[src/rtl/if_id_queue_if.sv]
// Fetch-to-decode queue handshake bundle: fetch push side, decode pop side, flush and occupancy.
interface if_id_queue_if #(
  parameter int unsigned PC_SIZE    = 32,
  parameter int unsigned INSTR_SIZE = 32,
  parameter int unsigned DEPTH      = 4
);
  localparam int unsigned CNT_W = $clog2(DEPTH) + 1;

  logic                  in_valid;
  logic [PC_SIZE-1:0]    in_pc;
  logic [INSTR_SIZE-1:0] in_instr;
  logic                  in_take;
  logic                  in_ready;
  logic                  out_valid;
  logic [PC_SIZE-1:0]    out_pc;
  logic [INSTR_SIZE-1:0] out_instr;
  logic                  out_take;
  logic                  out_ready;
  logic                  flush;
  logic [CNT_W-1:0]      count;

  modport master (
    output in_valid, in_pc, in_instr, in_take, out_ready, flush,
    input  in_ready, out_valid, out_pc, out_instr, out_take, count
  );

  modport slave (
    input  in_valid, in_pc, in_instr, in_take, out_ready, flush,
    output in_ready, out_valid, out_pc, out_instr, out_take, count
  );
endinterface

[src/rtl/if_id_queue.sv]
// IF/ID instruction queue: circular FIFO of {pc, instr, take}, single-cycle flush, no bypass.
module if_id_queue #(
  parameter int unsigned           PC_SIZE    = 32,
  parameter int unsigned           INSTR_SIZE = 32,
  parameter int unsigned           DEPTH      = 4,
  parameter logic [INSTR_SIZE-1:0] NOP        = INSTR_SIZE'(32'h00000013)
) (
  input logic           clk,
  input logic           rst_n,
  if_id_queue_if.slave  q
);
  localparam int unsigned       PTR_W = $clog2(DEPTH);
  localparam int unsigned       CNT_W = PTR_W + 1;
  localparam int unsigned       ENT_W = PC_SIZE + INSTR_SIZE + 1;
  localparam logic [CNT_W-1:0]  FULL  = CNT_W'(DEPTH);

  if (DEPTH < 2 || (DEPTH & (DEPTH - 1)) != 0) begin : g_depth_check
    $error("if_id_queue: DEPTH must be a power of two and >= 2");
  end

  logic [ENT_W-1:0] mem_q [DEPTH];
  logic [PTR_W-1:0] wr_ptr_q, wr_ptr_d;
  logic [PTR_W-1:0] rd_ptr_q, rd_ptr_d;
  logic [CNT_W-1:0] count_q, count_d;
  logic             full, empty, push, pop;

  // Handshake qualifiers; flush suppresses both push and pop.
  always_comb begin
    full  = (count_q == FULL);
    empty = (count_q == '0);
    push  = q.in_valid & ~full & ~q.flush;
    pop   = ~empty & q.out_ready & ~q.flush;
  end

  // Next-state for pointers and occupancy; flush overrides everything.
  always_comb begin
    wr_ptr_d = wr_ptr_q;
    rd_ptr_d = rd_ptr_q;
    count_d  = count_q;
    if (q.flush) begin
      wr_ptr_d = '0;
      rd_ptr_d = '0;
      count_d  = '0;
    end else begin
      if (push) wr_ptr_d = wr_ptr_q + PTR_W'(1);
      if (pop)  rd_ptr_d = rd_ptr_q + PTR_W'(1);
      unique case ({push, pop})
        2'b10:   count_d = count_q + CNT_W'(1);
        2'b01:   count_d = count_q - CNT_W'(1);
        default: count_d = count_q;
      endcase
    end
  end

  // Pointer and occupancy registers.
  always_ff @(posedge clk or negedge rst_n) begin
    if (!rst_n) begin
      wr_ptr_q <= '0;
      rd_ptr_q <= '0;
      count_q  <= '0;
    end else begin
      wr_ptr_q <= wr_ptr_d;
      rd_ptr_q <= rd_ptr_d;
      count_q  <= count_d;
    end
  end

  // Entry storage; contents are not reset, occupancy alone marks validity.
  always_ff @(posedge clk) begin
    if (push) mem_q[wr_ptr_q] <= {q.in_pc, q.in_instr, q.in_take};
  end

  // Head entry presented combinationally; an empty queue shows a NOP bubble.
  always_comb begin
    q.in_ready  = ~full;
    q.out_valid = ~empty;
    q.count     = count_q;
    q.out_pc    = '0;
    q.out_instr = NOP;
    q.out_take  = 1'b0;
    if (!empty) begin
      {q.out_pc, q.out_instr, q.out_take} = mem_q[rd_ptr_q];
    end
  end
endmodule

[src/flat_wrapper.sv]
// flat-port wrapper written by rule: the top's interface ports become plain ports
module if_id_queue_flat 
#(
  parameter int unsigned           PC_SIZE    = 32,
  parameter int unsigned           INSTR_SIZE = 32,
  parameter int unsigned           DEPTH      = 4,
  parameter logic [INSTR_SIZE-1:0] NOP        = INSTR_SIZE'(32'h00000013)
)
  (clk, rst_n, q_in_valid, q_in_pc, q_in_instr, q_in_take, q_out_ready, q_flush, q_in_ready, q_out_valid, q_out_pc, q_out_instr, q_out_take, q_count);
  if_id_queue_if #(.PC_SIZE(PC_SIZE), .INSTR_SIZE(INSTR_SIZE), .DEPTH(DEPTH)) q_i ();
  input logic clk;
  input logic rst_n;
  input wire logic [$bits(q_i.in_valid)-1:0] q_in_valid;
  input wire logic [$bits(q_i.in_pc)-1:0] q_in_pc;
  input wire logic [$bits(q_i.in_instr)-1:0] q_in_instr;
  input wire logic [$bits(q_i.in_take)-1:0] q_in_take;
  input wire logic [$bits(q_i.out_ready)-1:0] q_out_ready;
  input wire logic [$bits(q_i.flush)-1:0] q_flush;
  output wire logic [$bits(q_i.in_ready)-1:0] q_in_ready;
  output wire logic [$bits(q_i.out_valid)-1:0] q_out_valid;
  output wire logic [$bits(q_i.out_pc)-1:0] q_out_pc;
  output wire logic [$bits(q_i.out_instr)-1:0] q_out_instr;
  output wire logic [$bits(q_i.out_take)-1:0] q_out_take;
  output wire logic [$bits(q_i.count)-1:0] q_count;
  assign q_i.in_valid = q_in_valid;
  assign q_i.in_pc = q_in_pc;
  assign q_i.in_instr = q_in_instr;
  assign q_i.in_take = q_in_take;
  assign q_i.out_ready = q_out_ready;
  assign q_i.flush = q_flush;
  assign q_in_ready = q_i.in_ready;
  assign q_out_valid = q_i.out_valid;
  assign q_out_pc = q_i.out_pc;
  assign q_out_instr = q_i.out_instr;
  assign q_out_take = q_i.out_take;
  assign q_count = q_i.count;
  if_id_queue #(.PC_SIZE(PC_SIZE), .INSTR_SIZE(INSTR_SIZE), .DEPTH(DEPTH), .NOP(NOP)) u_core (.clk(clk), .rst_n(rst_n), .q(q_i));
endmodule
[config.mk]
export PLATFORM = ihp-sg13g2
export DESIGN_NAME = if_id_queue_flat
export DESIGN_NICKNAME = d
export VERILOG_FILES = /design/src/rtl/if_id_queue_if.sv /design/src/rtl/if_id_queue.sv /design/src/flat_wrapper.sv
export SDC_FILE = /design/constraint.sdc
export NUM_CORES = 1
export LEC_CHECK = 0
export BUFFER_PORTS_ARGS = -buffer_cell sg13g2_buf_1
export CAP_MARGIN = 40
export CELL_PAD_IN_SITES_DETAIL_PLACEMENT = 1
export CELL_PAD_IN_SITES_GLOBAL_PLACEMENT = 1
export CORE_ASPECT_RATIO = 0.5
export CORE_MARGIN = 20
export CORE_UTILIZATION = 56
export CTS_BUF_LIST = sg13g2_buf_2
export DETAILED_ROUTE_END_ITERATION = 6
export PLACE_DENSITY_LB_ADDON = 0.1
export SLEW_MARGIN = 10
export SYNTH_ARGS = -nofsm -noshare
export SYNTH_HDL_FRONTEND = slang
export SYNTH_SLANG_ARGS = --single-unit
[constraint.sdc]
create_clock -name clk -period 3.38 [get_ports clk]
set_input_delay 0.169 -clock clk [delete_from_list [all_inputs] [get_ports clk]]
set_output_delay 0.169 -clock clk [all_outputs]
set_load 0.005 [all_outputs]
==> results of run 1 <==
power groups by stage:
stage	registers (W)	clock network, W	logic [W]
CTS	0.00570	0.00130	0.00112
floorplan	0.00564	0	0.000884
detailed placement	0.00577	0	0.00105
finish	0.00569	0.00128	0.00111
global route	0.00575	0.00144	0.00122
global placement	0.00574	0	0.00102
through the flow:
step | power, W | util, % | setup WS, ps | hold WS (ps) | cell area, um2
4_1_cts | 0.008117 | 66.94 | 1027 | 14.53 | 26690
5_1_grt | 0.008406 | 66.98 | 914.0 | 31.50 | 26710
3_5_place_dp | 0.006826 | 62.00 | 1452 | 309.4 | 24720
2_1_floorplan | 0.006519 | - | 2257 | 266.0 | 24740
6_report | 0.008085 | 66.98 | 1131 | 86.81 | 26710
3_3_place_gp | 0.006760 | 62.00 | 1502 | 308.0 | 24720
worst min path at each step:
stage                              from             endpoint  slack, ps  cells after the start
finish                       q_in_valid   u_core.wr_ptr_q[0]         90                      5
global route                 q_in_valid    u_core.q.count[1]         30                      4
CTS                               rst_n    u_core.q.count[0]         10                      1
detailed placement  u_core.mem_q[1][38]  u_core.mem_q[1][38]        310                      1
global placement    u_core.mem_q[3][26]  u_core.mem_q[3][26]        310                      1
floorplan                         rst_n    u_core.q.count[0]        270                      0
cell usage in the layout, fill, tap and decap left out:
| master | count |
|---|---|
| dfrbpq_1 | 267 |
| mux2_1 | 261 |
| tiehi | 260 |
| buf_1 | 212 |
| buf_2 | 82 |
| dlygate4sd3_1 | 68 |
| mux4_1 | 65 |
| and2_1 | 63 |
| inv_1 | 29 |
| nor2_1 | 7 |
| nand2_1 | 5 |
| nor3_1 | 4 |
| nor2b_1 | 4 |
| or2_1 | 3 |
| and3_1 | 3 |
| o21ai_1 | 3 |
| nand3b_1 | 2 |
| nand3_1 | 2 |
| xor2_1 | 2 |
| a21oi_1 | 2 |
| nor2_2 | 1 |
| a21oi_2 | 1 |
| xnor2_1 | 1 |
| a221oi_1 | 1 |
| nor4_1 | 1 |
per-layer routing:
metal	up-vias	wire, um	track usage, %
Metal4	2	70	0
Metal2	3437	23490	22.96
Metal3	24	16700	13.57
Metal5	-	14	0
Metal1	3930	-	-
layout make-up:
type | count | area [um2]
Clock inverter | 26 | 141.5
Clock buffer | 81 | 734.8
Fill cell | 2221 | 13170
Inverter | 3 | 16.33
Sequential cell | 267 | 13080
Tie cell | 260 | 1887
Timing Repair Buffer | 281 | 2658
Multi-Input combinational cell | 431 | 8192
worst reg2reg max path, stage by stage, from the launching register on:
cell	delay (ps)
dfrbpq_1	270
nor2_2	80
a21oi_2	140
and3_1	290
buf_1	240
buf_1	270
buf_1	310
mux2_1	220
flip-flops by register name, summed over array words and instances, names as in the netlist:
signal           count
u_core.mem_q       260
u_core.q.count       3
u_core.rd_ptr_q      2
u_core.wr_ptr_q      2
what timing repair did:
item,4_1_cts,5_1_grt
hold buffers,67,1
resized for setup,0,0
hold endpoints to repair,265,7
cells by family (layout without fill, tap and decap cells):
family,after synthesis,in the layout
AND/OR/NAND/NOR,95,95
multiplexers,326,326
other,1,260
flip-flops,267,267
XOR/XNOR,3,3
buffers and inverters,64,391
AO/OA/AOI/OAI,7,7
==> out/summary.txt, run 1 <==
Critical path depth: 5
Largest net degree at the start of global routing: 17
Core Box Area: 39880 um2
Vias per inst: 5.480
Required @ worst endpoint: 3210 ps
CTS Sinks: 267
Top cell type's share of synthesized area: 57.22%
Slew Viols, Final: 0
Crit path DAT: 2080 ps
Maximum fanout along the worst path: 8
Ys Warns: 1
Fraction of layout cells with a size suffix above 1: 6.227%
Mapped Area: 22860 um2
Post-synth top cells: 267 x dfrbpq_1, 261 x mux2_1, 65 x mux4_1
Max Clock Skew: 20.23 ps
Top-count cell post-synth: dfrbpq_1
RSZ-0062 raised after global routing: no
DR DRC count: 0
Seq/Total Area, Yosys: 57.22%
Total Die Area: 59560 um2
Skew-Pair Late Insertion Delay: 490 ps
Main combinational cell family by area after synthesis: multiplexers
Top cells by area, synth: dfrbpq_1 57%, mux2_1 21%, mux4_1 11%
Worst setup startpoint: u_core.rd_ptr_q[0]
Total gr overflow: 0
Post-synthesis compound-gate area fraction: 0.3254%
Avg Inst Size Synth: 29.96 um2
Clock share of power: 15.9%
Initial antenna violation count: 1
Crit path capture: q_out_pc[10]
Ant. Diodes: 0
Chip width: 325.7 um
Port bufs: 139
Buffers & Inverters on Critical Path: 3
Drt pass-1 iters: 4
Root buffer cell: buf_2
Gpl congestion: 0.4974
Setup TNS: 0 ps
Slew HR: 82.29%
Top_reg_cell synth: dfrbpq_1
Vias in the first global route: 8635
Non-filler cells in the finished layout: 1349
Dpl cells: 1174
Hold crit path type: in2reg
CTS tree: built
Critical Path Source Type: flop
# IOs: 140
Synth Register Bits: 267
Area delta synth->final: 16.84%
H-tree Lvls: 4
Gate power share: 13.7%
Internal power: 0.006625 W
Simple-gate share of the synthesized area: 3.770%
Setup Crit Path Kind: reg2out
Row count: 37
Fmax: 444.7 MHz
WL per Instance: 29.85 um
Largest buffer count on any clock path: 3
Sequential Power Share: 70.4%
Routed wire length: 40270 um
Synth area leader: dfrbpq_1
Crit-path cells: buf_1 -> buf_1 -> mux4_1 -> and2_1 -> buf_1
Well tap count: 0
Setup violators final: 0
Hold Vio Cnt, Final: 0
Pwr dens: 302.7 nW/um2
Initial core utilization: 57.33%
Post-Syn Instances: 763
Final Cycle Share: 66.54%
Hpwl dp: 29180 um
Worst R2R End: u_core.mem_q[3][48]
Net Sw Power: 0.001459 W
Total leakage power: 862.8 nW
Worst slew pin tran: 444.1 ps
Vias: 7393
Outcome: complete, but fails checks
Fin crit period: 2249 ps
Sw Share: 18.04%
DRT iter0 DRCs: 257
Routed Antenna Nets: 0
Post-synthesis xor/xnor area fraction: 0.1905%
CP top delay family: buffers and inverters
GRT Total Usage: 8.863%
Post-CTS setup buffer count: 0
Mux contribution to synthesized area: 31.55%
Final net count: 1388
Worst r2r src: u_core.q.count[0]
Max-fanout violation count: 1
Crit end category: output port
Distinct cells, synth: 27
Die height: 182.9 um
Max Cap Violations: 0
R2R Setup Slk: 1440 ps
Clk pin slew, worst setup/hold paths: 60 ps
Critical path's most frequent cell: buf_1
Slowest-stage cell, CP: dfrbpq_1
Worst r2r path cells: 7
Largest stage delay on the critical path: 370 ps
First-pass GRT wire length: 62920 um
Peak supply drop: 3.997 mV
Number of buffers created by CTS: 74
Failing checks: fanout limit
Power figures use the tool's default switching activity.
==> run 2: changes to the inputs <==
--- a/config.mk
+++ b/config.mk
@@ -5,13 +5,14 @@
 export SDC_FILE = /design/constraint.sdc
 export NUM_CORES = 1
 export LEC_CHECK = 0
+export ABC_AREA = 1
 export BUFFER_PORTS_ARGS = -buffer_cell sg13g2_buf_1
 export CAP_MARGIN = 40
 export CELL_PAD_IN_SITES_DETAIL_PLACEMENT = 1
 export CELL_PAD_IN_SITES_GLOBAL_PLACEMENT = 1
 export CORE_ASPECT_RATIO = 0.5
 export CORE_MARGIN = 20
-export CORE_UTILIZATION = 56
+export CORE_UTILIZATION = 48
 export CTS_BUF_LIST = sg13g2_buf_2
 export DETAILED_ROUTE_END_ITERATION = 6
 export PLACE_DENSITY_LB_ADDON = 0.1
==> constraint.sdc (replaced) <==
create_clock -name clk -period 2.3 [get_ports clk]
set_input_delay 0.115 -clock clk [delete_from_list [all_inputs] [get_ports clk]]
set_output_delay 0.115 -clock clk [all_outputs]
set_load 0.005 [all_outputs]
==> run 2 against run 1 <==
  * The flow still finishes with violations (fanout limit)
  * Core utilization down 7.2 points
  * Sequential power up 45%
  * Flip-flop and latch count unchanged
  * Non-clock buffer count up 96
  * Hold slack better by 110 ps
  * Synthesized cell count up 92%
  * Routed wire length up 27%
  * Critical path depth up 3
  * Count of clock-buffer cells in the layout unchanged
  * Via count up 53%
  * Cell count up 56%
  * Critical path type unchanged
  * Critical endpoint is now q_out_pc[11]
==> out/summary.txt, run 2 <==
Outcome: complete, but fails checks
Failing checks: fanout limit
Metal2 GRT Util: 24.72% (+1.8 points)
Worst r2r path cells: 9 (+2)
Total Power: 0.01253 W (+55%)
Final Cycle Share: 87.95%
WL per Instance: 24.26 um (-19%)
Total gr overflow: 0 (unchanged)
CTS tree: built
Metal3 usage: 14.65% (+1.1 points)
Clk pin slew, worst setup/hold paths: 70 ps (about the same)
Max-fanout violation count: 1 (unchanged)
Maximum fanout along the worst path: 8 (unchanged)
H-tree Lvls: 4 (unchanged)
Worst slew pin tran: 508.3 ps (+64.17 ps)
HP Start: q_in_pc[2]
Ys Warns: 1 (unchanged)
Skew-Pair Late Insertion Delay: 530 ps (+40 ps)
Hold crit path type: in2reg
Top cells by area, synth: dfrbpq_1 56%, o21ai_1 13%, nand2_1 8.3%
Crit end category: output port
Hold path endpoint: u_core.mem_q[3][35]
Metal4 GRT Util: 0.09155% (+0.092 points)
Largest buffer count on any clock path: 3 (unchanged)
Port bufs: 139 (unchanged)
Root buffer cell: buf_2
Post-synth top cells: 333 x o21ai_1, 269 x nand2_1, 267 x dfrbpq_1
Required @ worst endpoint: 2180 ps (-1030 ps)
Max reg flops: 260 (unchanged)
Drt pass-1 iters: 5 (+1)
Fin crit period: 2023 ps
Gpl congestion: 0.4880 (-1.9%)
Top-count cell post-synth: o21ai_1
Critical Path Source Type: flop
Pwr dens: 444.6 nW/um2 (+47%)
Avg Inst Size Synth: 15.96 um2 (-47%)
Post-Syn Instances: 1468 (+92%)
Fraction of layout cells with a size suffix above 1: 4.855% (-1.4 points)
Post-CTS setup buffer count: 0 (unchanged)
Hold Path Stages: 4 (-1)
Setup TNS: 0 ps (unchanged)
Worst r2r src: u_core.q.count[0]
Top cell type's share of synthesized area: 55.84% (-1.4 points)
Worst R2R End: u_core.mem_q[2][61]
DR DRC count: 0 (unchanged)
Most frequent cells in the layout: 333 x o21ai_1, 298 x buf_1, 269 x nand2_1
Setup violators final: 0 (unchanged)
Die height: 196.2 um (+7.3%)
Fmax: 494.3 MHz
Initial antenna violation count: 1 (unchanged)
Largest Register: u_core.mem_q
Vias: 11278 (+53%)
GRT Total Usage: 9.621% (+0.76 points)
Routed wire length: 50970 um (+27%)
RSZ-0062 raised after global routing: no
CTS Sinks: 267 (unchanged)
Core Box Area: 47170 um2 (+18%)
Total leakage power: 1086 nW (+26%)
FF+latch area: 13080 um2 (unchanged)
Vias in the first global route: 12188 (+41%)
Ant. Diodes: 0 (unchanged)
First-pass GRT wire length: 80990 um (+29%)
Slew HR: 79.73% (-2.6 points)
Largest net degree at the start of global routing: 17 (unchanged)
Routed Antenna Nets: 0 (unchanged)
Max Clock Skew: 37.75 ps (+17.52 ps)
Number of buffers created by CTS: 76 (+2.7%)
Total Die Area: 69140 um2 (+16%)
Peak supply drop: 11.34 mV (+180%)
Setup Crit Path Kind: reg2out
Final net count: 2142 (+54%)
Distinct cells, synth: 23 (-15%)
Initial core utilization: 49.65% (-7.7 points)
Area delta synth->final: 20.30%
R2R Setup Slk: 610 ps (-830 ps)
Hold Slack: 201.6 ps (+114.8 ps)
Crit path DAT: 1910 ps (-170 ps)
Synth area leader: dfrbpq_1
Commonest non-fill, non-tap cell in the layout: o21ai_1
Max Cap Violations: 0 (unchanged)
Well tap count: 0 (unchanged)
Slew Viols, Final: 0 (unchanged)
GRT busiest layer: Metal2
Vias per inst: 5.368 (-2.1%)
Multi-input logic area: 8167 um2 (-0.31%)
Seq/Total Area, Yosys: 55.84% (-1.4 points)
Chip width: 352.4 um (+8.2%)
Mapped Area: 23420 um2 (+2.5%)
Synth Register Bits: 267 (unchanged)
Top_reg_cell synth: dfrbpq_1
Fill cells: 3339 (+50%)
# IOs: 140 (unchanged)
DRT iter0 DRCs: 488 (+90%)
Hold Vio Cnt, Final: 0 (unchanged)
Row count: 40 (+8.1%)
Hpwl dp: 38160 um (+31%)
## run 2: cell types whose count changed in the layout (fill, tap and decap cells not counted), moves of 5 or more
cell      before  now
o21ai_1        3  333
nand2_1        5  269
mux2_1       261    0
a21oi_1        2  134
inv_1         29  161
nand2b_1       0  124
buf_1        212  298
nand3_1        2   71
mux4_1        65    0
and2_1        63    0
buf_2         82   88
nand2_2        0    5
## run 2: area by class of cell
cell class / count / share of cell area, %
clock inverters: 26 / 0.5215
tie cells: 260 / 6.696
clock buffers: 81 / 2.608
inverters: 139 / 2.717
multi-input cells: 951 / 28.98
flip-flops and latches: 267 / 46.42
repair buffers: 377 / 12.06
## run 2: worst max path at each step
stage	from	endpoint	depth (start not counted)
after floorplan	u_core.q.count[1]	u_core.mem_q[3][10]	9
after global placement	u_core.q.count[1]	u_core.mem_q[2][47]	8
after detailed placement	u_core.q.count[0]	u_core.mem_q[2][61]	9
after CTS	u_core.rd_ptr_q[0]	q_out_instr[5]	8
after global routing	u_core.rd_ptr_q[0]	q_out_pc[17]	8
final	u_core.rd_ptr_q[0]	q_out_pc[11]	8
## run 2: metal layers
layer | wire [um] | vias up
Metal4 | 1039 | 2
Metal3 | 20550 | 159
Metal1 | - | 5978
Metal2 | 29370 | 5139
Metal5 | 7 | -
## run 2: logic make-up (layout without fill, tap and decap cells)
logic type	count (synthesis)	count (layout)	share of synthesized area (%)
AOI/OAI and AO/OA	470	470	18.25
buffers and inverters	249	623	9.264
DFF	267	267	55.84
other	1	260	0.03098
and+or+nand+nor	481	481	16.62
## run 2: worst max-delay path: stages, from the launching register on
cell and delay (ps):
dfrbpq_1 280, buf_1 180, buf_1 170, buf_1 170, buf_1 240, nand2b_1 100, nand3_1 60, a21oi_1 80
buf_1 90
## run 2: metrics by stage
stage / setup slack [ps] / std cells / instance area, um2 / utilization, %
floorplan: 1287 / 1727 / 25300 / -
global placement: 735.6 / 1924 / 26150 / 55.44
detailed placement: 642.8 / 1924 / 26150 / 55.44
CTS: 196.0 / 2101 / 28180 / 59.73
global route: 27.06 / 2101 / 28180 / 59.73
finish: 277.1 / 2101 / 28180 / 59.73
## run 2: power breakdown
| group | switching [W] | internal (W) |
|---|---|---|
| Clock | 0.00118 | 0.000729 |
| Sequential | 0.000402 | 0.00784 |
| Combinational | 0.00137 | 0.000997 |
| Total | 0.00296 | 0.00957 |
## run 2: what timing repair did
action / CTS / global route
hold endpoints to repair: 274 / 0
resized for setup: 0 / 1
hold buffers: 70 / 0
setup endpoints to repair: 0 / 5
==> run 3: changes to the inputs <==
--- a/config.mk
+++ b/config.mk
@@ -10,11 +10,11 @@
 export CAP_MARGIN = 40
 export CELL_PAD_IN_SITES_DETAIL_PLACEMENT = 1
 export CELL_PAD_IN_SITES_GLOBAL_PLACEMENT = 1
-export CORE_ASPECT_RATIO = 0.5
 export CORE_MARGIN = 20
 export CORE_UTILIZATION = 48
 export CTS_BUF_LIST = sg13g2_buf_2
 export DETAILED_ROUTE_END_ITERATION = 6
+export GPL_ROUTABILITY_DRIVEN = 1
 export PLACE_DENSITY_LB_ADDON = 0.1
 export SLEW_MARGIN = 10
 export SYNTH_ARGS = -nofsm -noshare
==> run 3 against run 2 <==
  * The flow still finishes with violations (fanout limit)
  * Register-to-register slack better by 20 ps
  * Core utilization hardly changed
  * Sequential share of layout area is 0.32 points lower
  * Non-clock buffer count is 2 higher
  * Critical path type unchanged
  * Highest routed layer unchanged
==> out/summary.txt, run 3 (synthesis gave the netlist of run 2 again) <==
First-pass GRT wire length: 79900 um (-1.3%)
Setup Crit Path Kind: reg2out
Commonest non-fill, non-tap cell in the layout: o21ai_1
Maximum fanout along the worst path: 8 (unchanged)
Hold Vio Cnt, Final: 0 (unchanged)
RSZ-0062 raised after global routing: no
Well tap count: 0 (unchanged)
Slew Viols, Final: 0 (unchanged)
Core Box Area: 47470 um2 (+0.63%)
Largest net degree at the start of global routing: 17 (unchanged)
Slew HR: 83.52% (+3.8 points)
Metal3 WL post-DR: 21200 um (+3.2%)
Max-fanout violation count: 1 (unchanged)
DR DRC count: 0 (unchanged)
CTS Sinks: 267 (unchanged)
Failing checks: fanout limit
Metal2 WL: 28230 um (-3.9%)
Most frequent cells in the layout: 333 x o21ai_1, 304 x buf_1, 269 x nand2_1
Hold crit path type: in2reg
Max Cap Violations: 0 (unchanged)
Outcome: complete, but fails checks
Max reg flops: 260 (unchanged)
Worst slew pin tran: 413.3 ps (-95.01 ps)
Vias per inst: 5.276 (-1.7%)
Setup TNS: 0 ps (unchanged)
Largest buffer count on any clock path: 3 (unchanged)
Total Die Area: 68070 um2 (-1.6%)
# hold bufs at CTS: 69 (-1.4%)
WL per Instance: 23.58 um (-2.8%)
Fmax: 486.6 MHz (-1.6%)
Die height: 260.9 um (+33%)
PostCTS Resize Cnt: 0 (unchanged)
Crit end category: output port
Row count: 57 (+43%)
H-tree Lvls: 4 (unchanged)
Post-CTS setup buffer count: 0 (unchanged)
Total leakage power: 1103 nW (+1.6%)
Gpl congestion: 0.5171 (+6.0%)
Hold Path Stages: 4 (unchanged)
Clk pin slew, worst setup/hold paths: 60 ps (about the same)
Ant. Diodes: 0 (unchanged)
Area delta synth->final: 21.13%
Post-route cell area: 28370 um2 (+0.69%)
Hpwl dp: 37660 um (-1.3%)
Worst r2r path cells: 9 (unchanged)
Fill cells: 3353 (+0.42%)
Routed wire length: 50150 um (-1.6%)
Multi-input logic area: 8167 um2 (unchanged)
Required @ worst endpoint: 2180 ps (about the same)
Max Clock Skew: 25.38 ps (-12.37 ps)
Total Power: 0.01269 W (+1.3%)
Chip width: 260.9 um (-26%)
Largest Register: u_core.mem_q
Crit path DAT: 1940 ps (+30 ps)
Final net count: 2151 (+0.42%)
Fraction of layout cells with a size suffix above 1: 5.313% (+0.46 points)
FF+latch area: 13080 um2 (unchanged)
Skew-Pair Late Insertion Delay: 500 ps (-30 ps)
Cell Area, Placed: 26170 um2 (about the same)
# IOs: 140 (unchanged)
Critical Path Source Type: flop
Fin crit period: 2055 ps (+32.30 ps)
Total gr overflow: 0 (unchanged)
Vias in the first global route: 12162 (-0.21%)
Initial core utilization: 49.34% (-0.31 points)
DRT iter0 DRCs: 511 (+4.7%)
Setup violators final: 0 (unchanged)
Root buffer cell: buf_2
Initial antenna violation count: 1 (unchanged)
Metal4 wire len: 702 um (-32%)
Vias: 11221 (-0.51%)
Drt pass-1 iters: 5 (unchanged)
Number of buffers created by CTS: 83 (+9.2%)
CTS tree: built
Pwr dens: 447.3 nW/um2 (+0.62%)
GRT Total Usage: 9.650% (+0.029 points)
Port bufs: 139 (unchanged)
Final Cycle Share: 89.36% (+1.4 points)
Peak supply drop: 10.84 mV (-4.4%)
Routed Antenna Nets: 0 (unchanged)
run 3: changes by cell type in the layout (fill, tap and decap cells not counted), sizes merged:
cell	previous run	this run
buf	388	406
inv	165	173
run 3: power by group:
| group | switching, W | internal, W |
|---|---|---|
| clock network | 0.00123 | 0.000865 |
| registers | 0.000398 | 0.00785 |
| logic | 0.00135 | 0.000997 |
| total | 0.00298 | 0.00971 |
run 3: stage by stage:
step | setup WS [ps] | cells | util [%] | hold slack [ps]
after floorplan | 1287 | 1727 | - | 173.7
after global placement | 781.2 | 1926 | 55.12 | 274.5
after detailed placement | 679.0 | 1926 | 55.12 | 278.8
after global routing | 14.78 | 2127 | 59.77 | 155.5
final | 244.8 | 2127 | 59.77 | 225.0
after CTS | 244.8 | 2126 | 59.74 | 4.187
run 3: per-layer routing:
layer | GRT usage [%] | share of wire [%]
Metal2 | 24.62 | 56
Metal4 | 0.04422 | 1.4
Metal3 | 14.96 | 42
Metal5 | 0 | 0.028
run 3: critical path: stages, from the launching register on:
cell,delay [ps]
dfrbpq_1,310
buf_1,200
buf_1,210
buf_1,210
buf_1,200
nand2b_1,90
nand3_1,50
a21oi_1,80
buf_1,90
run 3: worst paths after layout:
path,from,endpoint,slack (ps)
min in group asynchronous,rst_n,u_core.rd_ptr_q[0],380
min,q_in_instr[20],u_core.mem_q[0][21],230
max reg2reg,u_core.q.count[0],u_core.mem_q[2][37],630
max in group asynchronous,rst_n,u_core.q.count[1],1890
max,u_core.rd_ptr_q[0],q_out_pc[21],240
min reg2reg,u_core.mem_q[0][20],u_core.mem_q[0][20],290
run 3: area by class of cell:
cell class / count / share of cell area [%]
clock buffer: 97 / 3.101
clock inverter: 34 / 0.6523
inverter: 139 / 2.699
multi-input combinational: 951 / 28.78
sequential: 267 / 46.10
tie: 260 / 6.650
timing repair buffer: 379 / 12.02
